[src/rtl/riscv_ctrl_seq_if.sv]
// Bus between the control sequencer and its instruction ROM / register-file datapath.
// The master side is the sequencer; the slave side is the ROM plus datapath.
interface riscv_ctrl_seq_if #(
    parameter int DATA_WIDTH    = 32,
    parameter int ADDRESS_WIDTH = 5
);
    logic [DATA_WIDTH-1:0]    instr_addr;
    logic [DATA_WIDTH-1:0]    instr;
    logic                     eq;
    logic [ADDRESS_WIDTH-1:0] rs1;
    logic [ADDRESS_WIDTH-1:0] rs2;
    logic [ADDRESS_WIDTH-1:0] rd;
    logic                     RegWrite;
    logic                     ALUsrc;
    logic [2:0]               ALUCtrl;
    logic [DATA_WIDTH-1:0]    ImmOp;
    logic                     halted;

    modport master (
        output instr_addr, rs1, rs2, rd, RegWrite, ALUsrc, ALUCtrl, ImmOp, halted,
        input  instr, eq
    );

    modport slave (
        input  instr_addr, rs1, rs2, rd, RegWrite, ALUsrc, ALUCtrl, ImmOp, halted,
        output instr, eq
    );
endinterface

[src/rtl/riscv_ctrl_seq.sv]
// Three-cycle FETCH/DECODE/EXEC control sequencer for a small RV32I subset.
// The control outputs are registered; they are loaded at the end of DECODE and cleared at the end of EXEC.
module riscv_ctrl_seq #(
    parameter int                    DATA_WIDTH    = 32,
    parameter int                    ADDRESS_WIDTH = 5,
    parameter logic [DATA_WIDTH-1:0] RESET_PC      = {DATA_WIDTH{1'b0}}
) (
    input  logic                  clk,
    input  logic                  rst,
    input  logic                  en,
    riscv_ctrl_seq_if.master      bus
);
    typedef enum logic [1:0] {
        ST_FETCH  = 2'd0,
        ST_DECODE = 2'd1,
        ST_EXEC   = 2'd2,
        ST_HALT   = 2'd3
    } state_t;

    typedef struct packed {
        logic                     legal;
        logic                     beq;
        logic                     bne;
        logic [ADDRESS_WIDTH-1:0] rs1;
        logic [ADDRESS_WIDTH-1:0] rs2;
        logic [ADDRESS_WIDTH-1:0] rd;
        logic                     regwrite;
        logic                     alusrc;
        logic [2:0]               aluctrl;
        logic [DATA_WIDTH-1:0]    imm;
    } dec_t;

    localparam logic [DATA_WIDTH-1:0] PC_STEP = {{(DATA_WIDTH-3){1'b0}}, 3'b100};

    function automatic dec_t decode(input logic [DATA_WIDTH-1:0] i);
        dec_t d;
        d     = '0;
        d.rs1 = ADDRESS_WIDTH'(i[19:15]);
        case (i[6:0])
            7'b0010011: begin
                d.rd       = ADDRESS_WIDTH'(i[11:7]);
                d.regwrite = 1'b1;
                d.alusrc   = 1'b1;
                d.imm      = {{(DATA_WIDTH-12){i[31]}}, i[31:20]};
                case (i[14:12])
                    3'b000:  begin d.legal = 1'b1; d.aluctrl = 3'b000; end
                    3'b111:  begin d.legal = 1'b1; d.aluctrl = 3'b010; end
                    3'b110:  begin d.legal = 1'b1; d.aluctrl = 3'b011; end
                    default: d.legal = 1'b0;
                endcase
            end
            7'b0110011: begin
                d.rs2      = ADDRESS_WIDTH'(i[24:20]);
                d.rd       = ADDRESS_WIDTH'(i[11:7]);
                d.regwrite = 1'b1;
                case ({i[31:25], i[14:12]})
                    {7'b0000000, 3'b000}: begin d.legal = 1'b1; d.aluctrl = 3'b000; end
                    {7'b0100000, 3'b000}: begin d.legal = 1'b1; d.aluctrl = 3'b001; end
                    {7'b0000000, 3'b111}: begin d.legal = 1'b1; d.aluctrl = 3'b010; end
                    {7'b0000000, 3'b110}: begin d.legal = 1'b1; d.aluctrl = 3'b011; end
                    default:              d.legal = 1'b0;
                endcase
            end
            7'b1100011: begin
                d.rs2     = ADDRESS_WIDTH'(i[24:20]);
                d.aluctrl = 3'b001;
                d.imm     = {{(DATA_WIDTH-13){i[31]}}, i[31], i[7], i[30:25], i[11:8], 1'b0};
                case (i[14:12])
                    3'b000:  begin d.legal = 1'b1; d.beq = 1'b1; end
                    3'b001:  begin d.legal = 1'b1; d.bne = 1'b1; end
                    default: d.legal = 1'b0;
                endcase
            end
            default: d.legal = 1'b0;
        endcase
        return d;
    endfunction

    state_t                   state_r, state_s;
    dec_t                     dec_s;
    logic [DATA_WIDTH-1:0]    pc_r, pc_next_s;
    logic                     beq_r, bne_r, taken_s;
    logic                     halted_r;
    logic [ADDRESS_WIDTH-1:0] rs1_r, rs2_r, rd_r;
    logic                     regwrite_r, alusrc_r;
    logic [2:0]               aluctrl_r;
    logic [DATA_WIDTH-1:0]    imm_r;

    // State register.
    always_ff @(posedge clk) begin
        if (rst) begin
            state_r <= ST_FETCH;
        end else begin
            state_r <= state_s;
        end
    end

    // Next-state, decode and branch resolution.
    always_comb begin
        state_s   = state_r;
        dec_s     = decode(bus.instr);
        taken_s   = (beq_r & bus.eq) | (bne_r & ~bus.eq);
        pc_next_s = pc_r + PC_STEP;
        if (taken_s) begin
            pc_next_s = pc_r + imm_r;
        end else begin
            pc_next_s = pc_r + PC_STEP;
        end
        if (en) begin
            case (state_r)
                ST_FETCH:  state_s = ST_DECODE;
                ST_DECODE: state_s = dec_s.legal ? ST_EXEC : ST_HALT;
                ST_EXEC:   state_s = ST_FETCH;
                ST_HALT:   state_s = ST_HALT;
                default:   state_s = ST_FETCH;
            endcase
        end else begin
            state_s = state_r;
        end
    end

    // PC, branch kind, halt flag and registered control outputs; all hold while en is low.
    always_ff @(posedge clk) begin
        if (rst) begin
            pc_r       <= RESET_PC;
            beq_r      <= 1'b0;
            bne_r      <= 1'b0;
            halted_r   <= 1'b0;
            rs1_r      <= '0;
            rs2_r      <= '0;
            rd_r       <= '0;
            regwrite_r <= 1'b0;
            alusrc_r   <= 1'b0;
            aluctrl_r  <= 3'b000;
            imm_r      <= '0;
        end else if (en) begin
            case (state_r)
                ST_DECODE: begin
                    if (dec_s.legal) begin
                        beq_r      <= dec_s.beq;
                        bne_r      <= dec_s.bne;
                        rs1_r      <= dec_s.rs1;
                        rs2_r      <= dec_s.rs2;
                        rd_r       <= dec_s.rd;
                        regwrite_r <= dec_s.regwrite;
                        alusrc_r   <= dec_s.alusrc;
                        aluctrl_r  <= dec_s.aluctrl;
                        imm_r      <= dec_s.imm;
                    end else begin
                        halted_r   <= 1'b1;
                    end
                end
                ST_EXEC: begin
                    pc_r       <= pc_next_s;
                    beq_r      <= 1'b0;
                    bne_r      <= 1'b0;
                    rs1_r      <= '0;
                    rs2_r      <= '0;
                    rd_r       <= '0;
                    regwrite_r <= 1'b0;
                    alusrc_r   <= 1'b0;
                    aluctrl_r  <= 3'b000;
                    imm_r      <= '0;
                end
                default: begin
                    pc_r <= pc_r;
                end
            endcase
        end else begin
            pc_r <= pc_r;
        end
    end

    assign bus.instr_addr = pc_r;
    assign bus.rs1        = rs1_r;
    assign bus.rs2        = rs2_r;
    assign bus.rd         = rd_r;
    assign bus.RegWrite   = regwrite_r;
    assign bus.ALUsrc     = alusrc_r;
    assign bus.ALUCtrl    = aluctrl_r;
    assign bus.ImmOp      = imm_r;
    assign bus.halted     = halted_r;
endmodule

[src/flat_wrapper.sv]
// flat-port wrapper written by rule: the top's interface ports become plain ports
module riscv_ctrl_seq_flat 
#(
    parameter int                    DATA_WIDTH    = 32,
    parameter int                    ADDRESS_WIDTH = 5,
    parameter logic [DATA_WIDTH-1:0] RESET_PC      = {DATA_WIDTH{1'b0}}
)
  (clk, rst, en, bus_instr_addr, bus_rs1, bus_rs2, bus_rd, bus_RegWrite, bus_ALUsrc, bus_ALUCtrl, bus_ImmOp, bus_halted, bus_instr, bus_eq);
  riscv_ctrl_seq_if #(.DATA_WIDTH(DATA_WIDTH), .ADDRESS_WIDTH(ADDRESS_WIDTH)) bus_i ();
  input  logic clk;
  input  logic rst;
  input  logic en;
  output wire logic [$bits(bus_i.instr_addr)-1:0] bus_instr_addr;
  output wire logic [$bits(bus_i.rs1)-1:0] bus_rs1;
  output wire logic [$bits(bus_i.rs2)-1:0] bus_rs2;
  output wire logic [$bits(bus_i.rd)-1:0] bus_rd;
  output wire logic [$bits(bus_i.RegWrite)-1:0] bus_RegWrite;
  output wire logic [$bits(bus_i.ALUsrc)-1:0] bus_ALUsrc;
  output wire logic [$bits(bus_i.ALUCtrl)-1:0] bus_ALUCtrl;
  output wire logic [$bits(bus_i.ImmOp)-1:0] bus_ImmOp;
  output wire logic [$bits(bus_i.halted)-1:0] bus_halted;
  input wire logic [$bits(bus_i.instr)-1:0] bus_instr;
  input wire logic [$bits(bus_i.eq)-1:0] bus_eq;
  assign bus_instr_addr = bus_i.instr_addr;
  assign bus_rs1 = bus_i.rs1;
  assign bus_rs2 = bus_i.rs2;
  assign bus_rd = bus_i.rd;
  assign bus_RegWrite = bus_i.RegWrite;
  assign bus_ALUsrc = bus_i.ALUsrc;
  assign bus_ALUCtrl = bus_i.ALUCtrl;
  assign bus_ImmOp = bus_i.ImmOp;
  assign bus_halted = bus_i.halted;
  assign bus_i.instr = bus_instr;
  assign bus_i.eq = bus_eq;
  riscv_ctrl_seq #(.DATA_WIDTH(DATA_WIDTH), .ADDRESS_WIDTH(ADDRESS_WIDTH), .RESET_PC(RESET_PC)) u_core (.clk(clk), .rst(rst), .en(en), .bus(bus_i));
endmodule
[config.mk]
export PLATFORM = ihp-sg13g2
export DESIGN_NAME = riscv_ctrl_seq_flat
export DESIGN_NICKNAME = d
export VERILOG_FILES = /design/src/rtl/riscv_ctrl_seq_if.sv /design/src/rtl/riscv_ctrl_seq.sv /design/src/flat_wrapper.sv
export SDC_FILE = /design/constraint.sdc
export NUM_CORES = 1
export LEC_CHECK = 0
export BUFFER_PORTS_ARGS = -buffer_cell sg13g2_buf_2
export CORE_UTILIZATION = 60
export CTS_BUF_LIST = sg13g2_buf_2 sg13g2_buf_4 sg13g2_buf_8
export DETAILED_ROUTE_END_ITERATION = 7
export PLACE_DENSITY_LB_ADDON = 0.08
export SLEW_MARGIN = 20
export SYNTH_ARGS = -nofsm -noshare
export SYNTH_HDL_FRONTEND = slang
export SYNTH_SLANG_ARGS = --single-unit
[constraint.sdc]
create_clock -name clk -period 3.6 [get_ports clk]
set_input_delay 0.72 -clock clk [delete_from_list [all_inputs] [get_ports clk]]
set_output_delay 0.72 -clock clk [all_outputs]
set_load 0.02 [all_outputs]
Word level (Yosys, flattened, before mapping)
Index checks and enable logic that the tools add are counted.
{"block": "classes", "addsub": 2, "n_eq_ne": 13, "mux": 35, "bitwise": 5, "reduce_logical": 12}
{"operator": "$pmux W32 S2", "count": 2}
{"operator": "$mux W32", "count": 2}
{"operator": "$add A32 B3 Y32 const B", "count": 1}
{"operator": "$add A32 B32 Y32", "count": 1}
{"operator": "$pmux W5 S2", "count": 3}
{"operator": "$eq A10 B3 Y1 const B", "count": 2}
{"operator": "$mux W5", "count": 4}
{"operator": "$mux W1", "count": 11}
{"operator": "$eq A10 B9 Y1 const B", "count": 1}
{"operator": "$logic_not A10 Y1", "count": 1}
{"operator": "$pmux W3 S3", "count": 1}
{"operator": "$pmux W1 S2", "count": 4}
{"operator": "$pmux W2 S4", "count": 1}
{"operator": "$eq A7 B5 Y1 const B", "count": 1}
{"operator": "$eq A7 B6 Y1 const B", "count": 1}
{"operator": "$eq A7 B7 Y1 const B", "count": 1}
{"operator": "$eq A3 B3 Y1 const B", "count": 2}
{"operator": "$mux W6", "count": 1}
{"operator": "$pmux W2 S3", "count": 1}
{"operator": "$pmux W3 S2", "count": 1}
{"operator": "$reduce_and A3 Y1", "count": 2}
{"operator": "$reduce_or A2 Y1", "count": 3}
{"operator": "$eq A2 B2 Y1 const B", "count": 2}
{"operator": "$pmux W2 S2", "count": 1}
{"operator": "15 further kinds", "count": 17}
{"block": "word_totals", "regBits": 89, "input_bits": 36, "output_inout_bits": 85}

Depth between registers and ports, before layout
Gate-level depths: netlist of run 1.
{"block": "depth", "depth_word": 6, "mapped_depth": 12, "ltp_nobuf": 9}

Least setup slack after synthesis of run 1
Ideal clock, no wire load.
{"block": "synth_timing", "path_kind": "in2reg", "from": "input port bus_instr[31]", "to": "register u_core.beq_r", "setup_ns": 0.126, "t_arrival_ns": 1.916, "t_required_ns": 3.474, "setup_slack_ns": 1.558, "cell_stages": 11, "n_path_buf": 3, "path_cell_list": "nor4_1 > nand3b_1 > a21oi_1 > a21oi_1 > nand2b_1 > buf_4 > nand2_1 > buf_2 > buf_4 > nand4_1 > a21oi_1"}
{"block": "synth_via", "elab_chain_cells": 6}
{"item": "start: declaration", "line": "flat_wrapper.sv:22", "source": "input wire logic [$bits(bus_i.instr)-1:0] bus_instr;"}
{"item": "$eq A10 B9 Y1, or another cell as far along", "line": "riscv_ctrl_seq.sv:56", "source": "case ({i[31:25], i[14:12]})"}
{"item": "$reduce_or A4 Y1 (no source line) *"}
{"item": "$mux W1 *", "line": "riscv_ctrl_seq.sv:56"}
{"item": "$pmux W1 S3 *", "line": "riscv_ctrl_seq.sv:39", "source": "case (i[6:0])"}
{"item": "$ne A2 B1 Y1 (no source line) *"}
{"item": "$reduce_and A3 Y1 (no source line) *"}
{"item": "end signal: assignment", "line": "riscv_ctrl_seq.sv:140", "source": "beq_r <= dec_s.beq;"}
{"item": "end: declaration", "line": "riscv_ctrl_seq.sv:82", "source": "logic beq_r, bne_r, taken_s;"}
Mark *: on every way between the ends. The rest lies on a longest branch, timed or not.
A chain may end at the register's enable or synchronous reset.

Worst setup path after layout of run 1
{"block": "layout_timing", "from": "input port bus_instr[31]", "to": "register u_core.imm_r[2] (netlist: u_core.bus.ImmOp[2])"}
{"block": "layout_via", "elab_chain_cells": 6}
{"item": "$eq A10 B9 Y1, or another cell as far along", "line": "riscv_ctrl_seq.sv:56"}
{"item": "$reduce_or A4 Y1 (no source line) *"}
{"item": "$mux W1 *", "line": "riscv_ctrl_seq.sv:56"}
{"item": "$pmux W1 S3 *", "line": "riscv_ctrl_seq.sv:39"}
{"item": "$ne A2 B1 Y1 (no source line) *"}
{"item": "$reduce_and A3 Y1 (no source line) *"}
{"item": "end signal: assignment", "line": "riscv_ctrl_seq.sv:148", "source": "imm_r <= dec_s.imm;"}
{"item": "end: declaration", "line": "riscv_ctrl_seq.sv:87", "source": "logic [DATA_WIDTH-1:0] imm_r;"}
Marked as above.

==> results.cfg, run 1 <==
[outcome]
outcome = finished, violations left
failed_checks = fanout limit

[job]
maxCapViolations = 0

[sta]
finalClockSkew_ns = 0.01239
rsz0062_at_grt = no
finalCritPeriodShare_pct = 65.45
tightest_slew_ns = 0.4325
drv_fanout = 1
maxSlewHeadroom_pct = 82.75
drv_slew = 0
setup_viol = 0
finalSetupTns_ns = 0
post-route-min-period_ns = 2.356
hold_viol = 0
hold_slack_ns = 0.2817
fmax_ghz = 0.4244

[power]
p_clk_share_pct = 34.2
combPwrFrac_pct = 3.3
ir_drop_uv = 4267
p_per_area_mw_per_mm2 = 148.2
p_leak_nw = 332.9
power.total_mw = 1.665
p_sw_mw = 0.2637
p_int_mw = 1.401
seqPwrFrac_pct = 62.5
swShare_pct = 15.84

[cells_and_area]
register_area_mm2 = 0.003380
insertedDiodeCount = 0
multiInputGateArea_mm2 = 0.005356
num-fill-cells = 818
drive_gt1_share_pct = 16.82
final_util_pct = 71.09
synthToLayoutAreaGrowth_pct = 15.74
final_nets = 919

[grt]
antenna_found_initial = 0
gr-total-overflow = 0
grt_pass1_vias = 5443
metal2_usage_pct = 27.61
metal4_usage_pct = 0.4658
grt_usage_pct = 11.16
busiest_layer = Metal2
grt_util_metal3_pct = 17.72
grt_max_degree = 17
grt_pass1_wl_um = 34650

[drt]
drt_wl_total_um = 21530
drt_iter0_drc = 362
firstDrtPassIters = 5
route.detailed.drc = 0
via_per_inst = 6.160
vias = 5495
wl_per_cell_um = 24.13
antenna_left = 0

[worst_setup_path]
startpoint = bus_instr[31]
r2r-start = u_core.bus.instr_addr[2]$_SDFFE_PP0P_
required_ns = 3.81
r2r-end = u_core.bus.instr_addr[27]$_SDFFE_PP0P_
arrival_ns = 2.56
max_stage_delay_ns = 0.28
worstPathMaxFanout = 8
cpMaxStageDelayCell = nor4_1
crit_chain = buf_2 > nor4_1 > nand3b_1 > a21oi_1 > a21oi_1 > nand2b_1 > nand2_1 > buf_1 > buf_1 > and3_1 > a221oi_1 > nor2_1
reg2reg_depth = 10
crit_type = in -> reg
start_kind = primary input
r2r_slack_ns = 1.42
endpoint = u_core.bus.ImmOp[2]$_SDFFE_PP0P_
worstSetupEndpointType = flop

[floorplanning]
initial_core_util_pct = 61.42
taps = 0
fp-row-count = 33
io-pin-count = 121
coreArea_mm2 = 0.01581
die_y_um = 162.2
dieArea_mm2 = 0.02631
die_x_um = 162.2

[clock_tree]
cts.clk_slew.worst_paths_ns = 0.04
cts_hold_buf = 0
htree_levels = 4
cts_root_buffer = buf_4
cts_setup_buffers = 0
clk_path_buf_depth = 2
cts_made_buffers = 17
clock-sinks = 69
cts_resized = 0
clkLatencyLatePin_ns = 0.34
cts_tree = built

[synth]
ys_ff_latch = 69
ys_seq_area_share_pct = 34.82
synthCells = 706
synthFlopType = dfrbpq_1
synth_common_cells = nor2_1, a21oi_1, dfrbpq_1
synth-warning-count = 1
syn_area_mm2 = 0.009709
synth.most_common_cell = nor2_1
synth_top_area_share_pct = 34.82
synth.area.top_cells = dfrbpq_1, a21oi_1, nor2_1, nand2_1, buf_1
synth_area_per_cell_um2 = 13.75
synth_cell_types = 40
yosysTopAreaCell = dfrbpq_1

[placement]
port_buffers = 119
gp_congestion = 0.5607
dpl.hpwl_um = 17290

[hold_path]
hold_path_class = reg -> reg
[worst max-delay path, delay by kind of cell]
kind / cells / cell delay [ns]
and+or+nand+nor: 6 / 1.10
buffers and inverters: 3 / 0.40
AOI/OAI and AO/OA: 3 / 0.33
[placed cells by master (no fill, tap or decap), drive strengths merged]
cell,n
tiehi,69
a21oi,77
nor2b,18
nand4,16
tielo,1
or2,6
a221oi,23
or3,10
a22oi,14
inv,29
nand2b,13
nand3b,6
and2,26
xnor2,12
o21ai,28
nor3,26
nor2,80
dfrbpq,69
buf,186
or4,1
and3,19
mux2,18
and4,2
nand2,68
nand3,42
a21o,13
nor4,12
xor2,8
[power groups by stage]
| stage | clock [mW] | sequential, mW | combinational, mW |
|---|---|---|---|
| floorplan | 0 | 1.05 | 0.0333 |
| global placement | 0 | 1.05 | 0.0522 |
| detailed placement | 0 | 1.05 | 0.0535 |
| CTS | 0.581 | 1.04 | 0.0538 |
| global route | 0.619 | 1.04 | 0.0622 |
| finish | 0.569 | 1.04 | 0.0550 |
[logic make-up (layout without fill, tap and decap cells)]
kind of cell | Yosys count | count (layout) | synth area share, %
AOI/OAI and AO/OA | 155 | 155 | 16.57
xor gates and xnor gates | 20 | 20 | 2.990
buffers and inverters | 97 | 215 | 9.868
DFF | 69 | 69 | 34.82
muxes | 18 | 18 | 3.364
other | 2 | 70 | 0.1495
and+or+nand+nor | 345 | 345 | 32.24
[sequential cells by signal, indices dropped and copies added (netlist names)]
signal,count
u_core.beq_r,1
u_core.bne_r,1
u_core.bus.ALUCtrl,2
u_core.bus.ALUsrc,1
u_core.bus.ImmOp,13
u_core.bus.RegWrite,1
u_core.bus.halted,1
u_core.bus.instr_addr,32
u_core.bus.rd,5
u_core.bus.rs1,5
u_core.bus.rs2,5
u_core.state_r,2
[per-stage QoR]
step | area [um^2] | setup WS, ns | instances
floorplan | 10200 | 1.558 | 774
global placement | 10780 | 1.049 | 864
detailed placement | 10780 | 0.9398 | 864
CTS | 11240 | 1.263 | 892
global route | 11240 | 1.079 | 892
finish | 11240 | 1.244 | 892
[layout make-up]
| cell class | instances | share of cell area (%) |
|---|---|---|
| Clock buffer | 17 | 3.488 |
| Inverter | 18 | 0.8720 |
| Multi-Input combinational cell | 538 | 47.67 |
| Sequential cell | 69 | 30.08 |
| Tie cell | 70 | 4.521 |
| Timing Repair Buffer | 169 | 12.84 |
| Clock inverter | 11 | 0.5329 |
[worst min path at each step]
stage	end	cells after the start	slack (ns)	start
after floorplan	u_core.bne_r$_SDFFE_PP0P_	2	0.27	u_core.bne_r$_SDFFE_PP0P_
after global placement	u_core.bus.halted$_SDFFE_PP0P_	2	0.27	u_core.bus.halted$_SDFFE_PP0P_
after detailed placement	u_core.bus.halted$_SDFFE_PP0P_	2	0.28	u_core.bus.halted$_SDFFE_PP0P_
after CTS	u_core.bus.halted$_SDFFE_PP0P_	2	0.29	u_core.bus.halted$_SDFFE_PP0P_
after global routing	u_core.bus.rs2[0]$_SDFFE_PP0P_	2	0.32	u_core.bus.rs2[0]$_SDFFE_PP0P_
final	u_core.bus.halted$_SDFFE_PP0P_	2	0.28	u_core.bus.halted$_SDFFE_PP0P_
[layer usage]
layer,share of wire [%],routed length (um),vias up
Metal5,0.21,45,-
Metal4,5.4,1161,10
Metal3,45,9636,241
Metal2,50,10680,2448
Metal1,-,-,2796
Note: power is estimated with default switching activity, not from simulation.
==> run 2, diff against run 1 <==
--- a/config.mk
+++ b/config.mk
@@ -5,8 +5,9 @@
 export SDC_FILE = /design/constraint.sdc
 export NUM_CORES = 1
 export LEC_CHECK = 0
+export ABC_AREA = 1
 export BUFFER_PORTS_ARGS = -buffer_cell sg13g2_buf_2
-export CORE_UTILIZATION = 60
+export CORE_UTILIZATION = 52
 export CTS_BUF_LIST = sg13g2_buf_2 sg13g2_buf_4 sg13g2_buf_8
 export DETAILED_ROUTE_END_ITERATION = 7
 export PLACE_DENSITY_LB_ADDON = 0.08
==> constraint.sdc (replaced) <==
create_clock -name clk -period 2.02 [get_ports clk]
set_input_delay 0.404 -clock clk [delete_from_list [all_inputs] [get_ports clk]]
set_output_delay 0.404 -clock clk [all_outputs]
set_load 0.02 [all_outputs]
==> run 2 against run 1 <==
The flow finishes with violations (fanout limit, setup timing). Critical path type is now reg -> reg. Register-to-register slack lost 2.0 ns. Sequential power rose by 83%. Synthesized cell count rose by 9.3%. Cell count rose by 31%.
==> results.cfg, run 2 <==
[grt]
grt_max_degree = 17
grt_usage_pct = 11.14
grt_pass1_vias = 6027
gr-total-overflow = 0
grt_pass1_wl_um = 37760
antenna_found_initial = 0

[floorplanning]
die_y_um = 170.8
dieArea_mm2 = 0.02918
die_x_um = 170.8
fp-row-count = 35
taps = 0
initial_core_util_pct = 53.57
io-pin-count = 121
coreArea_mm2 = 0.01791

[clock_tree]
clk_path_buf_depth = 2
cts_tree = built
htree_levels = 4
clkLatencyLatePin_ns = 0.34
cts_made_buffers = 17
cts_root_buffer = buf_4
clock-sinks = 69
cts.clk_slew.worst_paths_ns = 0.03

[drt]
via_per_inst = 5.488
wl_per_cell_um = 21.02
drt_iter0_drc = 376
route.detailed.drc = 0
antenna_left = 0
drt_wl_total_um = 24560
firstDrtPassIters = 5
vias = 6410

[power]
p_leak_nw = 373.5
ir_drop_uv = 6887
power.total_mw = 3.316
p_per_area_mw_per_mm2 = 254.8

[worst_setup_path]
startpoint = u_core.bus.instr_addr[4]$_SDFFE_PP0P_
start_kind = flop
arrival_ns = 2.85
reg2reg_depth = 24
required_ns = 2.23
r2r-start = u_core.bus.instr_addr[4]$_SDFFE_PP0P_
r2r_slack_ns = -0.62
crit_type = reg -> reg
r2r-end = u_core.bus.instr_addr[31]$_SDFFE_PP0P_
worstSetupEndpointType = flop
worstPathMaxFanout = 3

[synth]
synth-xor-area-share_pct = 8.171
synth.area.top_cells = dfrbpq_1, a21oi_1, nand2_1, xnor2_1, inv_1
syn_area_mm2 = 0.009593
synth-warning-count = 1
ys_ff_latch = 69
synth_cell_types = 35
synth_simple_gate_area_share_pct = 26.92
synth.most_common_cell = nand2_1
synth_area_per_cell_um2 = 12.43
synthFlopType = dfrbpq_1
synthMuxAreaShare_pct = 0
synthCells = 772
synth_top_area_share_pct = 35.24
synth_common_cells = nand2_1, a21oi_1, inv_1
synth_comb_area_leader = simple AND/OR/NAND/NOR gates
ys_seq_area_share_pct = 35.24
yosysTopAreaCell = dfrbpq_1
synth_compound_area_share_pct = 18.44

[cells_and_area]
fin_area_mm2 = 0.01302
insertedDiodeCount = 0
num-fill-cells = 907
final_cell_mix = buf_1, buf_2, a21oi_1
register_area_mm2 = 0.003384
drive_gt1_share_pct = 18.92
layout.cells.non_filler = 1168
multiInputGateArea_mm2 = 0.005229
synthToLayoutAreaGrowth_pct = 35.69
final_nets = 1191
final_util_pct = 72.68
final_common_cell = buf_1
largest_reg_flops = 32

[sta]
hold_slack_ns = 0.2404
setup_viol = 20
post-route-min-period_ns = 2.636
finalClockSkew_ns = 0.006886
maxSlewHeadroom_pct = 87.35
tightest_slew_ns = 0.3173
rsz0062_at_grt = yes
finalCritPeriodShare_pct = 130.5
drv_slew = 0
drv_fanout = 1
fmax_ghz = 0.3794
finalSetupTns_ns = -7.329
hold_viol = 0
layout_setup_ws_ns = -0.6161

[job]
maxCapViolations = 0

[outcome]
failed_checks = fanout limit, setup timing
outcome = finished, violations left

[hold_path]
hold_path_class = in -> reg
holdPathStages = 2
hold-path-endpoint = u_core.bus.instr_addr[2]$_SDFFE_PP0P_
min_from = rst

[placement]
port_buffers = 119
place_area_mm2 = 0.01162
gp_congestion = 0.5668
placed_cells = 1031
preCtsSetupSlack_ns = -0.3144
dpl.hpwl_um = 17700
run 2: power by group:
group	internal (mW)	switching, mW
Sequential	1.89	0.0187
Clock	0.651	0.442
Combinational	0.115	0.204
Total	2.65	0.665
run 2: how the worst max path moves through the flow:
stage | to | slack, ns | cells past startpoint
floorplan | u_core.bus.instr_addr[31]$_SDFFE_PP0P_ | -0.75 | 24
global placement | u_core.bus.instr_addr[31]$_SDFFE_PP0P_ | -0.24 | 23
detailed placement | u_core.bus.instr_addr[31]$_SDFFE_PP0P_ | -0.31 | 23
CTS | u_core.bus.instr_addr[31]$_SDFFE_PP0P_ | -0.35 | 23
global route | u_core.bus.instr_addr[31]$_SDFFE_PP0P_ | -0.81 | 24
finish | u_core.bus.instr_addr[31]$_SDFFE_PP0P_ | -0.62 | 24
run 2: timing repair:
| item | in CTS | in global routing |
|---|---|---|
| setup endpoints to repair | 15 | 23 |
| resized for setup | 6 | 42 |
| hold buffers | 0 | 0 |
| pin swaps | 3 | 13 |
| setup buffers | 81 | 28 |
run 2: logic make-up (layout without fill, tap and decap cells):
family / Yosys count / after routing
xor gates and xnor gates: 54 / 54
DFF: 69 / 69
AOI/OAI and AO/OA: 190 / 190
and+or+nand+nor: 308 / 308
other: 2 / 70
buffers and inverters: 149 / 477
run 2: cell type report:
type / count / share of cell area [%]
Clock inverter: 11 / 0.4600
Inverter: 89 / 3.764
Clock buffer: 21 / 3.290
Timing Repair Buffer: 356 / 22.41
Multi-Input combinational cell: 552 / 40.17
Tie cell: 70 / 3.903
Sequential cell: 69 / 26.00
run 2: layer usage:
metal / vias up / global-route usage [%] / wire length, um
Metal3: 307 / 15.32 / 9518
Metal4: 0 / 0.8281 / 1840
Metal2: 2852 / 30.17 / 13200
Metal1: 3251 / - / -
Metal5: - / 0 / 0
run 2: critical path, stage by stage (launching register included):
cell,delay [ns]
dfrbpq_1,0.20
nand3_1,0.13
nor2_2,0.08
nand3_1,0.17
nor2_2,0.11
buf_1,0.09
nand2_2,0.07
nor2_2,0.08
nand2_2,0.06
nor3_2,0.11
nand2_2,0.09
nor2_2,0.07
nand3_1,0.12
nor4_2,0.13
nand3_1,0.11
nand2b_2,0.14
nor2_2,0.07
nand3_1,0.10
nand2b_2,0.15
nor2_2,0.07
nand3_1,0.12
nand2b_2,0.08
nand2_2,0.05
nand2b_2,0.03
nor2b_2,0.09
